The PDK used here is IHP SG13G2 with a modified .lib file: the timing, capacitance and power values were changed, while the .lef, .gds and wire RC files are unchanged. All results below are for the modified .lib, and differ from what the original PDK gives.

File: src/rtl/ad_serial_emulator.sv
// Stand-in for an AD7643-style 18-bit serial-slave ADC, fed by an internal pattern generator.
// Define AD_EMU_LFSR_EN to build the LFSR pattern (PAT_SEL=2); otherwise PAT_SEL=2 selects the ramp.
module ad_serial_emulator #(
    parameter int                DATA_W      = 18,
    parameter int                CONV_CYCLES = 80,
    parameter logic [DATA_W-1:0] RAMP_INIT   = '0,
    parameter logic [DATA_W-1:0] RAMP_STEP   = DATA_W'(1),
    parameter logic [DATA_W-1:0] FIXED_CODE  = DATA_W'(18'h2A5A5)
) (
    input  logic        CLK,
    input  logic        RSTN,
    input  logic        ADCS,
    input  logic        ADCNVST,
    input  logic        ADSCLK,
    input  logic [1:0]  PAT_SEL,
    output logic        ADBUSY,
    output logic        ADSYNC,
    output logic        ADSDOUT,
    output logic [15:0] SAMPLE_CNT,
    output logic        OVERRUN
);
    localparam int BUSY_W = 10;
    localparam int BIT_W  = $clog2(DATA_W + 1);
    localparam logic [DATA_W-1:0] ALT_A = DATA_W'(18'h15555);
    localparam logic [DATA_W-1:0] ALT_B = DATA_W'(18'h2AAAA);

    typedef enum logic [1:0] {IDLE, CONV, SHIFT} state_t;

    // Reset asserts asynchronously, releases two clocks later.
    logic [1:0] rst_pipe;
    logic       rst_n;
    always_ff @(posedge CLK or negedge RSTN) begin
        if (!RSTN) rst_pipe <= 2'b00;
        else       rst_pipe <= {rst_pipe[0], 1'b1};
    end
    assign rst_n = rst_pipe[1];

    // Pin bits: [2]=ADSCLK, [1]=ADCNVST, [0]=ADCS; all idle high.
    logic [2:0] pin_s1, pin_s2, pin_h, fall, rise;
    always_ff @(posedge CLK or negedge rst_n) begin
        if (!rst_n) begin
            pin_s1 <= 3'b111;
            pin_s2 <= 3'b111;
            pin_h  <= 3'b111;
        end else begin
            pin_s1 <= {ADSCLK, ADCNVST, ADCS};
            pin_s2 <= pin_s1;
            pin_h  <= pin_s2;
        end
    end
    assign fall = pin_h & ~pin_s2;
    assign rise = ~pin_h & pin_s2;

    logic selected, cs_rise, cnv_fall, sclk_fall;
    assign selected  = ~pin_s2[0];
    assign cs_rise   = rise[0];
    assign cnv_fall  = fall[1];
    assign sclk_fall = fall[2];

    logic [DATA_W-1:0] ramp, pat_word;
    logic              alt_ph;
`ifdef AD_EMU_LFSR_EN
    logic [17:0]       lfsr;
`endif

    always_comb begin
        pat_word = ramp;
        case (PAT_SEL)
            2'd1: pat_word = FIXED_CODE;
`ifdef AD_EMU_LFSR_EN
            2'd2: pat_word = DATA_W'(lfsr);
`endif
            2'd3: pat_word = alt_ph ? ALT_B : ALT_A;
            default: ;
        endcase
    end

    state_t            state_q, state_d;
    logic [BUSY_W-1:0] busy_q, busy_d;
    logic [BIT_W-1:0]  bit_q, bit_d;
    logic [DATA_W-1:0] sh_q, sh_d;
    logic              latch, done, ovr_set;

    always_comb begin
        state_d = state_q;
        busy_d  = busy_q;
        bit_d   = bit_q;
        sh_d    = sh_q;
        latch   = 1'b0;
        done    = 1'b0;
        ovr_set = 1'b0;
        case (state_q)
            IDLE: begin
                if (cnv_fall && selected) begin
                    state_d = CONV;
                    busy_d  = BUSY_W'(CONV_CYCLES);
                end
            end
            CONV: begin
                if (busy_q <= BUSY_W'(1)) begin
                    latch   = 1'b1;
                    sh_d    = pat_word;
                    bit_d   = BIT_W'(DATA_W);
                    state_d = SHIFT;
                end else begin
                    busy_d = busy_q - 1'b1;
                end
            end
            SHIFT: begin
                // Aborts take priority over a coincident clock fall.
                if (cs_rise) begin
                    ovr_set = 1'b1;
                    state_d = IDLE;
                end else if (cnv_fall) begin
                    ovr_set = 1'b1;
                    state_d = CONV;
                    busy_d  = BUSY_W'(CONV_CYCLES);
                end else if (sclk_fall && selected) begin
                    sh_d  = sh_q << 1;
                    bit_d = bit_q - 1'b1;
                    if (bit_q == BIT_W'(1)) begin
                        done    = 1'b1;
                        state_d = IDLE;
                    end
                end
            end
            default: state_d = IDLE;
        endcase
    end

    always_ff @(posedge CLK or negedge rst_n) begin
        if (!rst_n) begin
            state_q    <= IDLE;
            busy_q     <= '0;
            bit_q      <= '0;
            sh_q       <= '0;
            SAMPLE_CNT <= '0;
            OVERRUN    <= 1'b0;
        end else begin
            state_q <= state_d;
            busy_q  <= busy_d;
            bit_q   <= bit_d;
            sh_q    <= sh_d;
            if (done)    SAMPLE_CNT <= SAMPLE_CNT + 16'd1;
            if (ovr_set) OVERRUN    <= 1'b1;
        end
    end

    // Every generator steps on every latch so sequences stay predictable across PAT_SEL changes.
    always_ff @(posedge CLK or negedge rst_n) begin
        if (!rst_n) begin
            ramp   <= RAMP_INIT;
            alt_ph <= 1'b0;
`ifdef AD_EMU_LFSR_EN
            lfsr   <= 18'h00001;
`endif
        end else if (latch) begin
            ramp   <= ramp + RAMP_STEP;
            alt_ph <= ~alt_ph;
`ifdef AD_EMU_LFSR_EN
            lfsr   <= {lfsr[16:0], lfsr[17] ^ lfsr[10]};
`endif
        end
    end

    assign ADBUSY  = (state_q == CONV);
    assign ADSYNC  = (state_q == SHIFT) && selected;
    assign ADSDOUT = ADSYNC && sh_q[DATA_W-1];
endmodule

File: config.mk
export PLATFORM = ihp-sg13g2
export DESIGN_NAME = ad_serial_emulator
export DESIGN_NICKNAME = d
export VERILOG_FILES = /design/src/rtl/ad_serial_emulator.sv
export SDC_FILE = /design/constraint.sdc
export NUM_CORES = 1
export LEC_CHECK = 0
export ABC_CLOCK_PERIOD_IN_PS = 1650
export BUFFER_PORTS_ARGS = -buffer_cell sg13g2_buf_2
export CORE_MARGIN = 30
export CORE_UTILIZATION = 53
export CTS_CLUSTER_SIZE = 8
export DETAILED_ROUTE_END_ITERATION = 12
export LIB_FILES = /design/modified/sg13g2_stdcell_typ_1p20V_25C.lib
export PLACE_DENSITY_LB_ADDON = 0.05
export SETUP_SLACK_MARGIN = 0.15
export SLEW_MARGIN = 30
export SYNTH_ARGS = -nofsm -noshare
export SYNTH_HDL_FRONTEND = slang
export SYNTH_SLANG_ARGS = --single-unit
File: constraint.sdc
create_clock -name CLK -period 1.65 [get_ports CLK]
set_input_delay 0.33 -clock CLK [delete_from_list [all_inputs] [get_ports CLK]]
set_output_delay 0.33 -clock CLK [all_outputs]
set_load 0.005 [all_outputs]
File: ihp-sg13g2_excerpts/config.mk
# Some lines of ihp-sg13g2/config.mk
# A value set with ?= is a default, which the design's own settings replace.
export DONT_USE_CELLS += \
sg13g2_lgcp_1 \
sg13g2_sighold \
sg13g2_slgcp_1 \
sg13g2_dfrbp_2
export IO_PLACER_V ?= Metal2
export IO_PLACER_H ?= Metal3
export MIN_ROUTING_LAYER    ?= Metal2
export MAX_ROUTING_LAYER    ?= Metal5
File: ihp-sg13g2_excerpts/tech.lef
# Some lines of ihp-sg13g2/lef/sg13g2_tech.lef
LAYER Metal2
  TYPE ROUTING ;
  DIRECTION VERTICAL ;
  PITCH 0.48 ;
  WIDTH 0.20 ;
END Metal2
LAYER Metal3
  TYPE ROUTING ;
  DIRECTION HORIZONTAL ;
  PITCH 0.42 ;
  WIDTH 0.20 ;
END Metal3
LAYER Metal4
  TYPE ROUTING ;
  DIRECTION VERTICAL ;
  PITCH 0.48 ;
  WIDTH 0.20 ;
END Metal4
LAYER Metal5
  TYPE ROUTING ;
  DIRECTION HORIZONTAL ;
  PITCH 0.42 ;
  WIDTH 0.20 ;
END Metal5
# Some lines of ihp-sg13g2/lef/sg13g2_stdcell.lef
SITE CoreSite
  CLASS CORE ;
  SIZE 0.48 BY 3.78 ;
END CoreSite
File: ihp-sg13g2_excerpts/setRC.tcl
# Some lines of ihp-sg13g2/setRC.tcl
# kohm/um and pF/um, for estimates until the routed wires are extracted.
set_layer_rc -layer Metal2 -resistance 2.53519E-03 -capacitance 1.69121E-04
set_layer_rc -layer Metal3 -resistance 1.54329E-03 -capacitance 1.82832E-04
set_layer_rc -layer Metal4 -resistance 6.31424E-04 -capacitance 1.66454E-04
set_layer_rc -layer Metal5 -resistance 6.84051E-04 -capacitance 8.57431E-05
set_wire_rc -signal -resistance 2.07259E-03 -capacitance 1.73072E-04
set_wire_rc -clock -resistance 2.48603E-03 -capacitance 1.44812E-04
File: ihp-sg13g2_excerpts/modified/cells.lib
/* modified .lib: these are not the original PDK's values */
/* Excerpt of the modified library that the flow read. It holds, for a selection of cell families,
   the type with the most instances after synthesis (run 1). Some cells of the worst setup path
   after synthesis (run 1) are included. Delay tables are given for some arcs of that path, cut to
   the rows and columns near its slews and loads. Where several tables fit an arc's edges, the
   slowest sets its delay; tables that set no delay on this path are left out. The other tables are
   samples, cut to their first index points. Other cells, attributes and tables are omitted. */
/* /design/modified/sg13g2_stdcell_typ_1p20V_25C.lib (modified) */
library (sg13g2_stdcell_typ_1p20V_25C) {
  delay_model : table_lookup;
  capacitive_load_unit (1,pf);
  leakage_power_unit : "1pW";
  time_unit : "1ns";
  voltage_unit : "1V";
  input_threshold_pct_fall : 50;
  input_threshold_pct_rise : 50;
  nom_voltage : 1.2;
  output_threshold_pct_fall : 50;
  output_threshold_pct_rise : 50;
  slew_lower_threshold_pct_fall : 20;
  slew_lower_threshold_pct_rise : 20;
  slew_upper_threshold_pct_fall : 80;
  slew_upper_threshold_pct_rise : 80;
  power_lut_template (POWER_7x7ds1) {
    variable_1 : input_transition_time;
    variable_2 : total_output_net_capacitance;
  }
  lu_table_template (TIMING_DELAY_7x7ds1) {
    variable_1 : input_net_transition;
    variable_2 : total_output_net_capacitance;
  }
  power_lut_template (passive_POWER_7x1ds1) {
    variable_1 : input_transition_time;
  }
  cell (sg13g2_a21oi_1) {
    area : 9.072;
    cell_leakage_power : 117.911;
    pin (Y) {
      direction : "output";
      function : "!((A1*A2)+B1)";
      timing () {
        related_pin : "A1";
        timing_sense : negative_unate;
        timing_type : combinational;
        cell_rise (TIMING_DELAY_7x7ds1) {
          index_1 ("0.0186, 0.0966, 0.174");
          index_2 ("0.001, 0.0234, 0.039");
          values ( \
            "0.0497248, 0.189425, 0.28486", \
            "0.0770067, 0.223832, 0.319716", \
            "0.0919408, 0.252759, 0.349864" \
          );
        }
      }
    }
    pin (A1) {
      direction : "input";
      capacitance : 0.0030742;
    }
    pin (A2) {
      direction : "input";
      capacitance : 0.00311048;
    }
    pin (B1) {
      direction : "input";
      capacitance : 0.00293586;
    }
  }
  cell (sg13g2_and2_1) {
    area : 9.072;
    cell_leakage_power : 112.84;
    pin (X) {
      direction : "output";
      function : "(A*B)";
      timing () {
        related_pin : "A";
        timing_sense : positive_unate;
        timing_type : combinational;
        cell_rise (TIMING_DELAY_7x7ds1) {
          index_1 ("0.0186, 0.0966, 0.174");
          index_2 ("0.001, 0.0234, 0.039");
          values ( \
            "0.0835348, 0.170203, 0.225269", \
            "0.124094, 0.211989, 0.266959", \
            "0.15071, 0.239646, 0.2949" \
          );
        }
      }
    }
    pin (A) {
      direction : "input";
      capacitance : 0.00266969;
    }
    pin (B) {
      direction : "input";
      capacitance : 0.00266293;
    }
  }
  cell (sg13g2_buf_1) {
    area : 7.2576;
    cell_leakage_power : 123.555;
    pin (X) {
      direction : "output";
      function : "A";
      timing () {
        related_pin : "A";
        timing_sense : positive_unate;
        timing_type : combinational;
        cell_rise (TIMING_DELAY_7x7ds1) {
          index_1 ("0.0186, 0.0966");
          index_2 ("0.001, 0.0234, 0.039");
          values ( \
            "0.056659, 0.131459, 0.181136", \
            "0.0945907, 0.17012, 0.219877" \
          );
        }
      }
    }
    pin (A) {
      direction : "input";
      capacitance : 0.00255763;
    }
  }
  cell (sg13g2_dfrbpq_1) {
    area : 48.9888;
    cell_leakage_power : 602.409;
    pin (Q) {
      direction : "output";
      function : "IQ";
      timing () {
        related_pin : "CLK";
        timing_sense : non_unate;
        timing_type : rising_edge;
        cell_fall (TIMING_DELAY_7x7ds1) {
          index_1 ("0.0186, 0.0966");
          index_2 ("0.001, 0.0234");
          values ( \
            "0.148114, 0.200753", \
            "0.184218, 0.236979" \
          );
        }
      }
    }
    pin (CLK) {
      direction : "input";
      capacitance : 0.00235423;
      internal_power () {
        rise_power (passive_POWER_7x1ds1) {
          index_1 ("0.0186, 0.0966");
          values ( \
            "0.00718042, 0.00692933" \
          );
        }
      }
    }
    pin (D) {
      direction : "input";
      capacitance : 0.00120668;
    }
    pin (RESET_B) {
      direction : "input";
      capacitance : 0.00432366;
    }
    ff (IQ,IQN) {
      clear : "RESET_B'";
      clocked_on : "CLK";
      next_state : "D";
    }
  }
  cell (sg13g2_inv_1) {
    area : 5.4432;
    cell_leakage_power : 44.1022;
    pin (Y) {
      direction : "output";
      function : "!(A)";
      timing () {
        related_pin : "A";
        timing_sense : negative_unate;
        timing_type : combinational;
        cell_rise (TIMING_DELAY_7x7ds1) {
          index_1 ("0.0186, 0.0966");
          index_2 ("0.001, 0.0234");
          values ( \
            "0.0341374, 0.140929", \
            "0.0661234, 0.211449" \
          );
        }
      }
    }
    pin (A) {
      direction : "input";
      capacitance : 0.00252336;
    }
  }
  cell (sg13g2_mux2_1) {
    area : 18.144;
    cell_leakage_power : 182.291;
    pin (X) {
      direction : "output";
      function : "(!S*A0)+(S*A1)";
      timing () {
        related_pin : "A0";
        timing_sense : positive_unate;
        timing_type : combinational;
        cell_rise (TIMING_DELAY_7x7ds1) {
          index_1 ("0.0186, 0.0966, 0.174");
          index_2 ("0.001, 0.0234, 0.039");
          values ( \
            "0.12131, 0.229746, 0.297905", \
            "0.17584, 0.284787, 0.353095", \
            "0.212948, 0.323266, 0.391794" \
          );
        }
      }
    }
    pin (A0) {
      direction : "input";
      capacitance : 0.00291958;
    }
    pin (A1) {
      direction : "input";
      capacitance : 0.00302884;
    }
    pin (S) {
      direction : "input";
      capacitance : 0.00530283;
    }
  }
  cell (sg13g2_nand2_1) {
    area : 7.2576;
    cell_leakage_power : 56.0595;
    pin (Y) {
      direction : "output";
      function : "!(A*B)";
    }
    pin (A) {
      direction : "input";
      capacitance : 0.00251076;
    }
    pin (B) {
      direction : "input";
      capacitance : 0.00259096;
    }
  }
  cell (sg13g2_nand3_1) {
    area : 9.072;
    pin (Y) {
      direction : "output";
      function : "!(A*B*C)";
      timing () {
        related_pin : "C";
        timing_sense : negative_unate;
        timing_type : combinational;
        cell_fall (TIMING_DELAY_7x7ds1) {
          index_1 ("0.174, 0.3294");
          index_2 ("0.001, 0.0234");
          values ( \
            "0.150832, 0.377776", \
            "0.186106, 0.446098" \
          );
        }
      }
    }
    pin (A) {
      direction : "input";
      capacitance : 0.0025054;
    }
    pin (B) {
      direction : "input";
      capacitance : 0.00261826;
    }
    pin (C) {
      direction : "input";
      capacitance : 0.00259188;
    }
  }
  cell (sg13g2_nand4_1) {
    area : 10.8864;
    pin (Y) {
      direction : "output";
      function : "!(A*B*C*D)";
      timing () {
        related_pin : "D";
        timing_sense : negative_unate;
        timing_type : combinational;
        cell_fall (TIMING_DELAY_7x7ds1) {
          index_1 ("0.174, 0.3294");
          index_2 ("0.001, 0.0234");
          values ( \
            "0.191015, 0.473288", \
            "0.23026, 0.534563" \
          );
        }
      }
    }
    pin (A) {
      direction : "input";
      capacitance : 0.0024978;
    }
    pin (B) {
      direction : "input";
      capacitance : 0.002619;
    }
    pin (C) {
      direction : "input";
      capacitance : 0.00263529;
    }
    pin (D) {
      direction : "input";
      capacitance : 0.00260943;
    }
  }
  cell (sg13g2_nor2_1) {
    area : 7.2576;
    cell_leakage_power : 74.6312;
    pin (Y) {
      direction : "output";
      function : "!(A+B)";
    }
    pin (A) {
      direction : "input";
      capacitance : 0.00297987;
    }
    pin (B) {
      direction : "input";
      capacitance : 0.00286068;
    }
  }
  cell (sg13g2_nor4_2) {
    area : 21.7728;
    pin (Y) {
      direction : "output";
      function : "!(A+B+C+D)";
      timing () {
        related_pin : "B";
        timing_sense : negative_unate;
        timing_type : combinational;
        cell_rise (TIMING_DELAY_7x7ds1) {
          index_1 ("0.0186, 0.0966, 0.174, 0.3294");
          index_2 ("0.001, 0.0468");
          values ( \
            "0.157475, 0.564189", \
            "0.195023, 0.603704", \
            "0.21946, 0.63513", \
            "0.253132, 0.694722" \
          );
        }
      }
    }
    pin (A) {
      direction : "input";
      capacitance : 0.0056437;
    }
    pin (B) {
      direction : "input";
      capacitance : 0.00560282;
    }
    pin (C) {
      direction : "input";
      capacitance : 0.00555862;
    }
    pin (D) {
      direction : "input";
      capacitance : 0.00542329;
    }
  }
  cell (sg13g2_o21ai_1) {
    area : 9.072;
    cell_leakage_power : 89.9144;
    pin (Y) {
      direction : "output";
      function : "!((A1+A2)*B1)";
      timing () {
        related_pin : "A1";
        timing_sense : negative_unate;
        timing_type : combinational;
        cell_rise (TIMING_DELAY_7x7ds1) {
          index_1 ("0.0186, 0.0966, 0.174");
          index_2 ("0.001, 0.0234, 0.039");
          values ( \
            "0.0802098, 0.268352, 0.397181", \
            "0.114418, 0.307238, 0.436406", \
            "0.136661, 0.340518, 0.470159" \
          );
        }
      }
      internal_power () {
        related_pin : "B1";
        rise_power (POWER_7x7ds1) {
          index_1 ("0.0186, 0.0966");
          index_2 ("0.001, 0.0234, 0.039");
          values ( \
            "0.001519, 0.00197964, 0.0019728", \
            "0.00138144, 0.00176794, 0.00180289" \
          );
        }
      }
    }
    pin (A1) {
      direction : "input";
      capacitance : 0.0030344;
    }
    pin (A2) {
      direction : "input";
      capacitance : 0.00300654;
    }
    pin (B1) {
      direction : "input";
      capacitance : 0.00288867;
    }
  }
  cell (sg13g2_or2_1) {
    area : 9.072;
    cell_leakage_power : 121.789;
    pin (X) {
      direction : "output";
      function : "(A+B)";
      timing () {
        related_pin : "A";
        timing_sense : positive_unate;
        timing_type : combinational;
        cell_rise (TIMING_DELAY_7x7ds1) {
          index_1 ("0.0186, 0.0966, 0.174");
          index_2 ("0.001, 0.0234");
          values ( \
            "0.0901867, 0.195746", \
            "0.149649, 0.256045", \
            "0.187995, 0.295782" \
          );
        }
      }
    }
    pin (A) {
      direction : "input";
      capacitance : 0.00291312;
    }
    pin (B) {
      direction : "input";
      capacitance : 0.0027106;
    }
  }
  cell (sg13g2_tiehi) {
    area : 7.2576;
    cell_leakage_power : 42.3883;
    pin (L_HI) {
      direction : "output";
      function : "1";
    }
  }
  cell (sg13g2_xnor2_1) {
    area : 14.5152;
    cell_leakage_power : 148.023;
    pin (Y) {
      direction : "output";
      function : "!(A^B)";
      timing () {
        related_pin : "B";
        timing_sense : positive_unate;
        timing_type : combinational;
        when : "A";
        cell_fall (TIMING_DELAY_7x7ds1) {
          index_1 ("0.0966, 0.174");
          index_2 ("0.001, 0.0234");
          values ( \
            "0.162174, 0.308289", \
            "0.194607, 0.342526" \
          );
        }
      }
      internal_power () {
        related_pin : "B";
        rise_power (POWER_7x7ds1) {
          index_1 ("0.0186, 0.0966, 0.174");
          index_2 ("0.001, 0.0234");
          values ( \
            "0.00668191, 0.00665414", \
            "0.00639867, 0.0065311", \
            "0.00640336, 0.00654281" \
          );
        }
      }
    }
    pin (A) {
      direction : "input";
      capacitance : 0.00494718;
    }
    pin (B) {
      direction : "input";
      capacitance : 0.00447771;
    }
  }
}
Results with the modified .lib:
# After elaboration in Yosys (flattened, before gate mapping)
# Cells that the tools add are included.
dict set report word_totals {
  reg_bits 82
  latch_bits 0
  ramBits 0
  mem_bits_ro 0
  inputBits 7
  elab_cells 81
  mem_count 0
}
dict set report classes {
  n_addsub 4
  n_mul 0
  n_div 0
  n_lt_le_gt_ge 1
  eq_ne 14
  shift 0
  muxes 34
  bitwise_logic 6
  reduce_logical 10
}
# op count
set op_table {}
lappend op_table {{18-bit 2-to-1 mux} 5}
lappend op_table {{18-bit case mux with 2 select lines} 2}
lappend op_table {{10-bit 2-to-1 mux} 4}
lappend op_table {{10-bit case mux with 3 select lines} 1}
lappend op_table {{5-bit 2-to-1 mux} 4}
lappend op_table {{18-bit by 1-bit adder with 18-bit output (second input constant)} 1}
lappend op_table {{16-bit by 1-bit adder with 16-bit output (second input constant)} 1}
lappend op_table {{2-bit 2-to-1 mux} 6}
lappend op_table {{2-bit inequality test (second input constant)} 6}
lappend op_table {{10-bit by 1-bit less-or-equal comparator with 1-bit output (second input constant)} 1}
lappend op_table {{1-bit 2-to-1 mux} 10}
lappend op_table {{5-bit case mux with 2 select lines} 1}
lappend op_table {{5-bit AND reduction} 2}
lappend op_table {{10-bit by 1-bit subtractor with 10-bit output (second input constant)} 1}
lappend op_table {{4-bit inequality test (second input constant)} 2}
lappend op_table {{2-bit case mux with 3 select lines} 1}
lappend op_table {{5-bit by 1-bit equality test with 1-bit output (second input constant)} 1}
lappend op_table {{5-bit by 1-bit subtractor with 5-bit output (second input constant)} 1}
lappend op_table {{2-bit by 1-bit equality test with 1-bit output (second input constant)} 2}
lappend op_table {{2-bit equality test (second input constant)} 2}
lappend op_table {{1-bit logical AND} 4}
lappend op_table {{4-bit AND reduction} 1}
lappend op_table {{3-bit bitwise AND} 1}
lappend op_table {{1-bit NOT} 3}
lappend op_table {{6 further kinds} 6}

# Logic depth before layout (Yosys ltp)
# Gate-level depths: netlist (run 1).
dict set report depth {
  ltp_word 7
  depth_mapped 7
  ltp_nobuf 5
}

# Least setup slack after synthesis (run 1)
# No wires, ideal clock.
dict set report synth_path {
  kind {flip-flop to flip-flop}
  startpoint {register busy_q[2]}
  endpoint {register ramp[17]}
  setup_ns 0.125
  t_arrival_ns 1.625
  t_required_ns 1.525
  slack_ns -0.100
  stages_incl_launch_ff 6
  path_buffers 0
  path_cell_list {dfrbpq_1 > nor4_2 > nand3_1 > nor4_2 > nand4_1 > xnor2_1}
}
dict set report synth_via {
  elab_chain_cells 3
}
# item line
set synth_lines {}
lappend synth_lines {{from (decl)} 79} ;# logic [BUSY_W-1:0] busy_q, busy_d;
lappend synth_lines {{from (signal assigned)} 141} ;# busy_q <= busy_d;
lappend synth_lines {{10-bit by 1-bit less-or-equal comparator with 1-bit output} 100} ;# if (busy_q <= BUSY_W'(1)) begin
lappend synth_lines {{1-bit 2-to-1 mux} 100}
lappend synth_lines {{1-bit 2-to-1 mux} 92} ;# case (state_q)
lappend synth_lines {{to (signal assigned)} 158} ;# ramp <= ramp + RAMP_STEP;
lappend synth_lines {{to (decl)} 60} ;# logic [DATA_W-1:0] ramp, pat_word;
# Every way passes these cells.
# A chain may end at the register's enable or synchronous reset.

# Worst setup path after layout (run 1)
dict set report layout_path {
  startpoint {register busy_q[6]}
  endpoint {register ramp[7]}
}
# Same word-level chain as after synthesis.

# The excerpt's cells in the synthesized netlist (run 1)
# cell_type count area_um2
set synth_cells_by_type {}
lappend synth_cells_by_type {dfrbpq_1 82 4017.1}
lappend synth_cells_by_type {nand2_1 45 326.6}
lappend synth_cells_by_type {o21ai_1 39 353.8}
lappend synth_cells_by_type {xnor2_1 33 479.0}
lappend synth_cells_by_type {inv_1 17 92.5}
lappend synth_cells_by_type {nand3_1 15 136.1}
lappend synth_cells_by_type {nand4_1 13 141.5}
lappend synth_cells_by_type {a21oi_1 10 90.7}
lappend synth_cells_by_type {mux2_1 9 163.3}
lappend synth_cells_by_type {and2_1 8 72.6}
lappend synth_cells_by_type {buf_1 8 58.1}
lappend synth_cells_by_type {nor2_1 8 58.1}
lappend synth_cells_by_type {nor4_2 3 65.3}
lappend synth_cells_by_type {or2_1 3 27.2}
lappend synth_cells_by_type {tiehi 1 7.3}
lappend synth_cells_by_type {{other types (15)} 45 547.7}
lappend synth_cells_by_type {{all cells} 339 6636.8}

# Worst setup path after synthesis (run 1), arc by arc
# No wires, ideal clock.
dict set report synth_path_start {
  kind {flip-flop to flip-flop}
  launch_clk_at_ns 0.0000
}
# cell_type pins edges in_slew_ns fanout output_load_pF arc_delay_ns out_arrival_ns
set synth_arcs {}
lappend synth_arcs {dfrbpq_1 {CLK -> Q} {rise -> fall} 0.0000 5 0.0190 0.1818 0.1818}
lappend synth_arcs {nor4_2 {B -> Y} {fall -> rise} 0.0634 5 0.0140 0.2944 0.4762}
lappend synth_arcs {nand3_1 {C -> Y} {rise -> fall} 0.2652 3 0.0143 0.3174 0.7936}
lappend synth_arcs {nor4_2 {B -> Y} {fall -> rise} 0.2386 5 0.0154 0.3674 1.1611}
lappend synth_arcs {nand4_1 {D -> Y} {rise -> fall} 0.3165 1 0.0045 0.2737 1.4348}
lappend synth_arcs {xnor2_1 {B -> Y} {fall -> fall} 0.1600 1 0.0012 0.1902 1.6250}
dict set report synth_path_end {
  t_arrival_ns 1.6250
  t_required_ns 1.5246
  slack_ns -0.1004
}

Results with the modified .lib:
==> results of run 1 <==
routing by layer:
metal	part of all wire	GRT usage	vias to the layer above
Metal2	0.54	0.127	1217
Metal4	0.011	0	0
Metal5	0	0	-
Metal1	-	-	1534
Metal3	0.45	0.0845	30
state kept, by name, indices dropped and copies added (netlist names):
name and flops:
pin_s1 3, busy_q 10, ramp 18, pin_s2 3, sh_q 18, state_q 2, OVERRUN 1, pin_h 3
SAMPLE_CNT 16, bit_q 5, rst_pipe 2, alt_ph 1
critical path, cell delays in order (launching register included):
cell      delay (ns)
dfrbpq_1        0.19
nor3_2          0.22
nand4_1         0.29
buf_2           0.17
buf_2           0.10
nor3_2          0.10
buf_2           0.15
buf_1           0.09
nand3_1         0.11
xnor2_1         0.17
cells by family (layout without fill, tap and decap cells):
logic type	after synthesis	count (layout)	synth area share
AOI/OAI and AO/OA	59	59	0.0844
buffers and inverters	26	183	0.0241
xor gates and xnor gates	40	40	0.0875
and+or+nand+nor	122	122	0.173
muxes	9	9	0.0246
DFF	82	82	0.605
other	1	1	0.00109
final cells by class:
type	instances	area (µm²)
multi-input cells	230	2610
repair buffers	135	1240
clock buffers	17	392
tie cells	1	7.26
flip-flops and latches	82	4030
fillers	561	3760
clock inverters	14	76.2
inverters	17	96.2
cells in the final DEF (no fill, tap or decap), drive strengths merged:
cell / Yosys / layout
buf: 9 / 152
nand3b: 1 / 1
dfrbpq: 82 / 82
and2: 8 / 8
tiehi: 1 / 1
or2: 3 / 3
inv: 17 / 31
nor2: 9 / 9
xor2: 7 / 7
nand2b: 4 / 4
a21o: 4 / 4
xnor2: 33 / 33
nand4: 13 / 13
a21oi: 10 / 10
nor2b: 4 / 4
nand3: 15 / 15
or3: 2 / 2
nand2: 45 / 45
nor3: 6 / 6
a22oi: 6 / 6
mux2: 9 / 9
and4: 5 / 5
nor4: 5 / 5
o21ai: 39 / 39
and3: 2 / 2
worst paths after layout:
path / startpoint / slack [ns] / depth (start not counted) / to
worst max-delay path: busy_q[6] / -0.07 / 9 / ramp[7]
worst min register to register: pin_s1[1] / 0.19 / 0 / pin_s2[1]
worst min-delay path: ADCS / 0.05 / 2 / pin_s1[0]
max in group asynchronous: rst_pipe[1] / 0.62 / 3 / SAMPLE_CNT[4]
min in group asynchronous: RSTN / 0.10 / 1 / rst_pipe[1]
worst max register to register: busy_q[6] / -0.07 / 9 / ramp[7]
power breakdown:
part / total, µW / internal [µW] / switching [µW]
combinational: 901 / 449 / 452
clock: 1200 / 695 / 510
sequential: 2290 / 2100 / 183
total: 4390 / 3250 / 1140
repair_timing:
action / CTS / global route
gates resized for setup: 25 / 57
setup endpoints to repair: 50 / 61
pin swaps: 10 / 46
setup buffers: 19 / 32
stage by stage:
stage	area, µm²	setup TNS (ns)
4_1_cts	7930	-0.0463
2_1_floorplan	6640	-0.121
6_report	8440	-0.331
3_5_place_dp	7240	-0.113
3_3_place_gp	7230	-0.125
5_1_grt	8440	-2.02
==> flow_metrics.env, run 1 <==
export IMPL_cts_root_buf="buf_4"
export IMPL_ys_flop_type="dfrbpq_1"
export IMPL_fin_util=0.692
export IMPL_avgViaCountPerCell=5.61
export IMPL_synthesis_nets=346
export IMPL_clk_path_buf_depth=2
export IMPL_syn_avg_cell_area_um2=19.6
export IMPL_power_density_nw_per_um2=520
export IMPL_place_inst=414
export IMPL_fp_dieH_um=172
export IMPL_period_share=1.04
export IMPL_drc=0
export IMPL_end_kind="register"
export IMPL_ys_warn_count=1
export IMPL_ctsHoldBuffers=0
export IMPL_p_leak_uw=0.245
export IMPL_vdd_ir_drop_max_mv=5.66
export IMPL_rows=29
export IMPL_core_um2=12200
export IMPL_hold_slack_ns=0.0522
export IMPL_synth_most_common_cell="dfrbpq_1"
export IMPL_max_slew_worst_pin_slew_ns=0.249
export IMPL_dp_hpwl_um=7640
export IMPL_hold_class="in2reg"
export IMPL_ant_nets=0
export IMPL_portBuffers=26
export IMPL_route_vias_total=2781
export IMPL_clock_fmax_mhz=581
export IMPL_grt_pass1_wl_um=17200
export IMPL_ys_seq_area_frac=0.605
export IMPL_clock_skew_ns=0.00618
export IMPL_finalCriticalPeriod_ns=1.72
export IMPL_synth_area_um2=6640
export IMPL_netlist_instances=339
export IMPL_path_class="reg2reg"
export IMPL_dr_wl_metal4_um=124
export IMPL_ys_top_cells_by_count="dfrbpq_1, nand2_1, o21ai_1"
export IMPL_cp_required_ns=1.94
export IMPL_cap_violations=0
export IMPL_antenna_cells=0
export IMPL_synth_cell_types=30
export IMPL_arrival_ns=2.01
export IMPL_clkLatencyLatePin_ns=0.41
export IMPL_grt_pass1_vias=2830
export IMPL_tritoncts="done"
export IMPL_yosys_area_top_type="dfrbpq_1"
export IMPL_violations="fanout limit, setup timing"
export IMPL_grt_overflow=0
export IMPL_layout_setup_ws_ns=-0.0718
export IMPL_routed_wl_um=11100
export IMPL_gp_congestion=0.492
export IMPL_start_util=0.544
export IMPL_antenna_found_initial=0
export IMPL_grt_max_degree=17
export IMPL_grt_total_usage=0.0517
export IMPL_path_clk_slew_ns=0.04
export IMPL_slew_violations=0
export IMPL_nNetsFinal=491
export IMPL_startpoint_type="register"
export IMPL_synth_seq_cells=82
export IMPL_hold_viol_final=0
export IMPL_cts_made_buffers=17
export IMPL_wl_per_cell_um=22.4
export IMPL_finalPower_uw=4390
export IMPL_max_slew_margin_rel=0.901
export IMPL_clkSinkCount=82
export IMPL_setup_viol=8
export IMPL_area_growth_pct=27.2
export IMPL_wirelength_metal2_um=6010
export IMPL_drive_above_1_share=0.262
export IMPL_dp_slack_ns=-0.0668
export IMPL_die_area_um2=29600
export IMPL_instances_no_fill=496
export IMPL_fanout_violations=1
export IMPL_htree_levels=4
export IMPL_drt_iter0_markers=151
export IMPL_route_metal3_wl_um=4960
export IMPL_worst_path_max_fanout=6
export IMPL_die_w_um=172
export IMPL_synth_area_top_cells="dfrbpq_1, xnor2_1, o21ai_1"
export IMPL_synth_top_cell_area_share=0.605
export IMPL_status="complete, but fails checks"
export IMPL_nWellTaps=0
export IMPL_dr_pass1_iters=4
export IMPL_rsz0062_at_grt="yes"
export IMPL_io_pin_count=27
No activity file was read; power rests on OpenSTA's default activity.
==> run 2: changes to the inputs <==
==> constraint.sdc (replaced) <==
create_clock -name CLK -period 1.65 [get_ports CLK]
set_input_delay 0.495 -clock CLK [delete_from_list [all_inputs] [get_ports CLK]]
set_output_delay 0.495 -clock CLK [all_outputs]
set_load 0.005 [all_outputs]
Results with the modified .lib:
==> run 2 against run 1 <==
Compared with the run above:
- the run still ends with fanout limit, setup timing unresolved
- wire length decreased by 1.1%
- first-iteration DRC count decreased by 29%
- cell area shrank 1.1%
- setup slack worse by 0.013 ns
- hold slack gained 0.14 ns
- global-route usage up 0.14 points
- power fell by 0.81%
- clock-buffer cell count is the same
- core utilization decreased by 0.74 points
- clock skew down 0.00065 ns
- critical path type is now reg2out
- critical endpoint is now ADSDOUT
- highest routed layer unchanged
==> flow_metrics.env, run 2 (synthesis gave the netlist of run 1 again) <==
export IMPL_fin_util=0.684
export IMPL_die_area_um2=29600
export IMPL_max_slew_worst_pin_slew_ns=0.259
export IMPL_reg_largest_list="ramp x18, sh_q x18, SAMPLE_CNT x16"
export IMPL_switching_share=0.258
export IMPL_io_pin_count=27
export IMPL_htree_levels=4
export IMPL_rsz0062_at_grt="yes"
export IMPL_nNetsFinal=475
export IMPL_vdd_ir_drop_max_mv=5.26
export IMPL_power_frac_comb=0.202
export IMPL_mostFrequentLayoutCells="dfrbpq_1, buf_1, buf_2, o21ai_1, xnor2_1"
export IMPL_clk_path_buf_depth=2
export IMPL_nFillCells=569
export IMPL_setup_viol=16
export IMPL_critPathSlowestCell="nor2b_2"
export IMPL_grt_overflow=0
export IMPL_clock_skew_ns=0.00553
export IMPL_clkLatencyLatePin_ns=0.41
export IMPL_seq_area_um2=4030
export IMPL_fp_dieH_um=172
export IMPL_core_um2=12200
export IMPL_rows=29
export IMPL_ant_nets=0
export IMPL_gp_congestion=0.489
export IMPL_dp_slack_ns=-0.0932
export IMPL_start_util=0.544
export IMPL_power_switching_uw=1130
export IMPL_antenna_cells=0
export IMPL_cp_required_ns=1.15
export IMPL_drive_above_1_share=0.263
export IMPL_layout_setup_ws_ns=-0.0846
export IMPL_clock_fmax_mhz=577
export IMPL_grt_pass1_vias=2930
export IMPL_dp_hpwl_um=7830
export IMPL_route_vias_total=2770
export IMPL_avgViaCountPerCell=5.77
export IMPL_hold_viol_final=0
export IMPL_cpPeakStageDelay_ns=0.19
export IMPL_die_w_um=172
export IMPL_area_growth_pct=25.9
export IMPL_end_kind="primary output"
export IMPL_portBuffers=26
export IMPL_pwr_share_seq=0.521
export IMPL_worst_path_max_fanout=2
export IMPL_startpoint_type="register"
export IMPL_slew_violations=0
export IMPL_cts_made_buffers=17
export IMPL_fanout_violations=1
export IMPL_wl_per_cell_um=22.9
export IMPL_multi_input_area_um2=2600
export IMPL_hold_slack_ns=0.188
export IMPL_max_slew_margin_rel=0.897
export IMPL_period_share=1.05
export IMPL_arrival_ns=1.24
export IMPL_finalCriticalPeriod_ns=1.73
export IMPL_nWellTaps=0
export IMPL_clkSinkCount=82
export IMPL_grt_total_usage=0.0531
export IMPL_grt_max_degree=17
export IMPL_antenna_found_initial=0
export IMPL_hold_class="reg2reg"
export IMPL_finalSetupTns_ns=-0.548
export IMPL_path_class="reg2out"
export IMPL_dr_pass1_iters=4
export IMPL_drt_iter0_markers=107
export IMPL_cap_violations=0
export IMPL_power_density_nw_per_um2=522
export IMPL_tritoncts="done"
export IMPL_violations="fanout limit, setup timing"
export IMPL_status="complete, but fails checks"
export IMPL_routed_wl_um=11000
export IMPL_pwr_share_clk=0.277
export IMPL_crit_chain="nor2b_2, buf_8, nand2_2, inv_2, and2_1, buf_2"
export IMPL_intPower_uw=3230
export IMPL_cts_root_buf="buf_4"
export IMPL_grt_pass1_wl_um=17700
export IMPL_final_common_cell="dfrbpq_1"
export IMPL_p_leak_uw=0.250
export IMPL_drc=0
export IMPL_path_clk_slew_ns=0.04
## run 2: critical path, delay by kind of cell, from the launching register on
family	cells	cell delay [ns]
buf+inv	3	0.28
simple gates	3	0.38
flops	1	0.18
## run 2: power by group through the flow
| stage | Clock, µW | Combinational [µW] | Sequential (µW) |
|---|---|---|---|
| 2_1_floorplan | 0 | 424 | 2270 |
| 3_3_place_gp | 0 | 663 | 2270 |
| 3_5_place_dp | 0 | 679 | 2280 |
| 4_1_cts | 1230 | 765 | 2260 |
| 5_1_grt | 1320 | 978 | 2310 |
| 6_report | 1210 | 878 | 2270 |
## run 2: path summary, 6_finish.rpt
path,start,endpoint,slack (ns),cells after the start
setup / recovery,state_q[1],ADSDOUT,-0.08,6
hold / removal,pin_s1[1],pin_s2[1],0.19,0
setup reg to reg,busy_q[9],ramp[8],-0.07,8
hold reg to reg,pin_s1[1],pin_s2[1],0.19,0
max in group asynchronous,rst_pipe[1],busy_q[1],0.70,2
min in group asynchronous,RSTN,rst_pipe[1],0.26,1
## run 2: cell type report
cell class | count | area share
Clock buffer | 17 | 0.0469
Sequential cell | 82 | 0.482
Timing Repair Buffer | 119 | 0.139
Multi-Input combinational cell | 230 | 0.311
Clock inverter | 14 | 0.00912
Inverter | 17 | 0.0113
Tie cell | 1 | 0.000869
## run 2: metrics by stage
| step | cell area, µm² | cells | power, µW |
|---|---|---|---|
| 3_3_place_gp | 7300 | 421 | 2940 |
| 2_1_floorplan | 6640 | 339 | 2690 |
| 6_report | 8350 | 480 | 4360 |
| 3_5_place_dp | 7300 | 421 | 2960 |
| 4_1_cts | 8070 | 470 | 4260 |
| 5_1_grt | 8350 | 480 | 4600 |
## run 2: per-layer routing
| layer | GRT usage | vias to the layer above | routed length (µm) |
|---|---|---|---|
| Metal4 | 0 | 0 | 113 |
| Metal5 | 0 | - | 0 |
| Metal2 | 0.133 | 1238 | 5980 |
| Metal1 | - | 1502 | - |
| Metal3 | 0.0851 | 30 | 4880 |
## run 2: timing repair
item                                    in CTS  in global routing
hold buffers                                 0                  0
pin swaps                                   18                 32
endpoints found under the hold margin        0                  0
gates resized for setup                     41                 39
setup buffers                               18                 10
endpoints found under the setup margin      44                 68
==> run 3: changes to the inputs <==
Settings changed: ABC_AREA from default to 1, CORE_ASPECT_RATIO from default to 0.7, CTS_CLUSTER_SIZE 8 to 5.
Results with the modified .lib:
==> run 3 against run 2 <==
Compared with the run above:
- setup slack worse by 0.35 ns
- critical endpoint is now ramp[16]
- area after synthesis is 0.96% higher
- hold slack worse by 0.00076 ns
- critical path depth is 6 higher
- non-clock buffer count is 49 higher
- sequential power hardly changed
- the run still ends with fanout limit, setup timing unresolved
- clock power hardly changed
- via count is 10% higher
- clock-buffer cell count stayed put
- sequential cell count stayed put
- cell count is 21% higher
==> flow_metrics.env, run 3 <==
export IMPL_clk_path_buf_depth=2
export IMPL_clkLatencyLatePin_ns=0.41
export IMPL_ant_nets=0
export IMPL_rsz0062_at_grt="yes"
export IMPL_portBuffers=26
export IMPL_worst_path_max_fanout=4
export IMPL_drive_above_1_share=0.292
export IMPL_place_inst=508
export IMPL_power_density_nw_per_um2=468
export IMPL_r2r_worst_path_cells=12
export IMPL_ctsHoldBuffers=0
export IMPL_max_slew_worst_pin_slew_ns=0.265
export IMPL_routed_wl_um=12200
export IMPL_drc=0
export IMPL_rr_startpoint="busy_q[5]"
export IMPL_grt_overflow=0
export IMPL_ys_warn_count=1
export IMPL_io_pin_count=27
export IMPL_route_metal3_wl_um=5330
export IMPL_max_slew_margin_rel=0.894
export IMPL_ys_flop_type="dfrbpq_1"
export IMPL_die_area_um2=30000
export IMPL_core_um2=12100
export IMPL_r2r_setup_slack_ns=-0.43
export IMPL_finalSetupTns_ns=-5.19
export IMPL_avgViaCountPerCell=5.24
export IMPL_grt_pass1_vias=3153
export IMPL_clock_fmax_mhz=480
export IMPL_clock_skew_ns=0.00408
export IMPL_synth_cell_types=28
export IMPL_cts_root_buf="buf_4"
export IMPL_vdd_ir_drop_max_mv=7.44
export IMPL_tritoncts="done"
export IMPL_path_class="reg2reg"
export IMPL_status="complete, but fails checks"
export IMPL_drt_iter0_markers=148
export IMPL_fanout_violations=1
export IMPL_p_leak_uw=0.230
export IMPL_dp_hpwl_um=8530
export IMPL_startpoint_type="register"
export IMPL_holdPathEnd="pin_s2[0]"
export IMPL_hold_class="reg2reg"
export IMPL_rows=24
export IMPL_synthesis_nets=397
export IMPL_synth_top_cell_area_share=0.600
export IMPL_grt_total_usage=0.0539
export IMPL_gp_congestion=0.485
export IMPL_htree_levels=4
export IMPL_arrival_ns=2.37
export IMPL_instances_no_fill=582
export IMPL_startpoint="busy_q[5]"
export IMPL_finalPower_uw=4220
export IMPL_area_growth_pct=34.3
export IMPL_ys_seq_area_frac=0.600
export IMPL_slew_violations=0
export IMPL_fp_dieH_um=154
export IMPL_syn_avg_cell_area_um2=17.2
export IMPL_period_share=1.26
export IMPL_ys_top_cells_by_count="dfrbpq_1, nand2_1, inv_1"
export IMPL_synth_seq_cells=82
export IMPL_grt_pass1_wl_um=18600
export IMPL_worstReg2RegEnd="ramp[16]"
export IMPL_violations="fanout limit, setup timing"
export IMPL_setup_viol=33
export IMPL_fin_util=0.741
export IMPL_path_clk_slew_ns=0.04
export IMPL_reg_largest_list="ramp x18, sh_q x18, SAMPLE_CNT x16"
export IMPL_synth_most_common_cell="dfrbpq_1"
export IMPL_dr_wl_metal4_um=233
export IMPL_hold_viol_final=0
export IMPL_synth_area_top_cells="dfrbpq_1, nand2_1, xnor2_1"
export IMPL_dr_pass1_iters=4
export IMPL_cp_required_ns=1.94
export IMPL_whs_path_depth=0
export IMPL_nWellTaps=0
export IMPL_grt_max_degree=17
export IMPL_synth_area_um2=6700
export IMPL_yosys_area_top_type="dfrbpq_1"
export IMPL_hp_start="pin_s1[0]"
export IMPL_die_w_um=194
export IMPL_antenna_cells=0
export IMPL_cap_violations=0
export IMPL_mostFrequentLayoutCells="buf_1, dfrbpq_1, inv_1, buf_2, nand2_2"
export IMPL_layout_setup_ws_ns=-0.434
export IMPL_dp_slack_ns=-0.383
export IMPL_finalCriticalPeriod_ns=2.08
export IMPL_end_kind="register"
export IMPL_antenna_found_initial=0
export IMPL_route_vias_total=3049
export IMPL_wirelength_metal2_um=6670
export IMPL_final_common_cell="buf_1"
export IMPL_wl_per_cell_um=21.0
export IMPL_netlist_instances=390
export IMPL_clkSinkCount=82
export IMPL_start_util=0.552
export IMPL_nNetsFinal=577
export IMPL_cts_made_buffers=17
[run 3: changes by cell type after synthesis, moves of 5 or more]
cell,previous run,this run
nor2_2,1,7
inv_1,17,54
o21ai_1,39,28
nor2_1,8,29
mux2_1,9,3
nand4_1,13,4
and4_1,5,0
a21oi_1,10,33
nor3_1,3,8
nand2_1,45,59
xnor2_1,33,23
[run 3: routing by layer]
| metal | global-route usage | vias up | part of all wire |
|---|---|---|---|
| Metal5 | 0 | - | 0 |
| Metal4 | 0.000443 | 0 | 0.019 |
| Metal3 | 0.0875 | 44 | 0.44 |
| Metal2 | 0.132 | 1316 | 0.54 |
| Metal1 | - | 1689 | - |
[run 3: stage by stage]
stage / hold slack (ns) / cell area (µm²)
after floorplan: 0.175 / 6790
after global placement: 0.177 / 7700
after detailed placement: 0.176 / 7700
after CTS: 0.186 / 8470
after global routing: 0.184 / 9000
final: 0.188 / 9000
[run 3: repair_timing]
item	CTS	global route
resized for setup	44	63
setup endpoints to repair	55	65
setup buffers	18	25
gates cloned	0	0
pin swaps	20	33
[run 3: cell families after synthesis]
family,share of synthesized area
simple gates,0.175
flops,0.600
compound gates,0.0999
buf+inv,0.0574
xor+xnor,0.0585
mux,0.00812
other cells,0.00108
[run 3: power breakdown]
group	internal, µW	switching (µW)	total, µW
clock network	696	511	1210
logic	353	419	773
registers	2090	149	2240
[run 3: worst max path at each step]
stage / end / slack (ns)
4_1_cts: ramp[17] / -0.40
3_5_place_dp: ramp[17] / -0.38
5_1_grt: ramp[16] / -0.63
3_3_place_gp: ramp[17] / -0.38
6_report: ramp[16] / -0.43
2_1_floorplan: ramp[17] / -0.52
[run 3: cell type report]
| class | count | area, µm² |
|---|---|---|
| flip-flops and latches | 82 | 4030 |
| fillers | 527 | 3150 |
| multi-input cells | 242 | 2550 |
| repair buffers | 168 | 1550 |
| inverters | 58 | 394 |
| clock buffers | 17 | 392 |
| clock inverters | 14 | 76.2 |
| tie cells | 1 | 7.26 |
[run 3: worst max-delay path: stages, from the launching register on]
cell and delay [ns]:
dfrbpq_1 0.19, nor2_2 0.11, nor2b_2 0.20, nand3_1 0.13
buf_2 0.13, nor3_2 0.14, nand4_1 0.20, buf_2 0.17
nor2_2 0.09, nand3_1 0.19, nor3_2 0.22, a21oi_1 0.12
a21oi_1 0.08
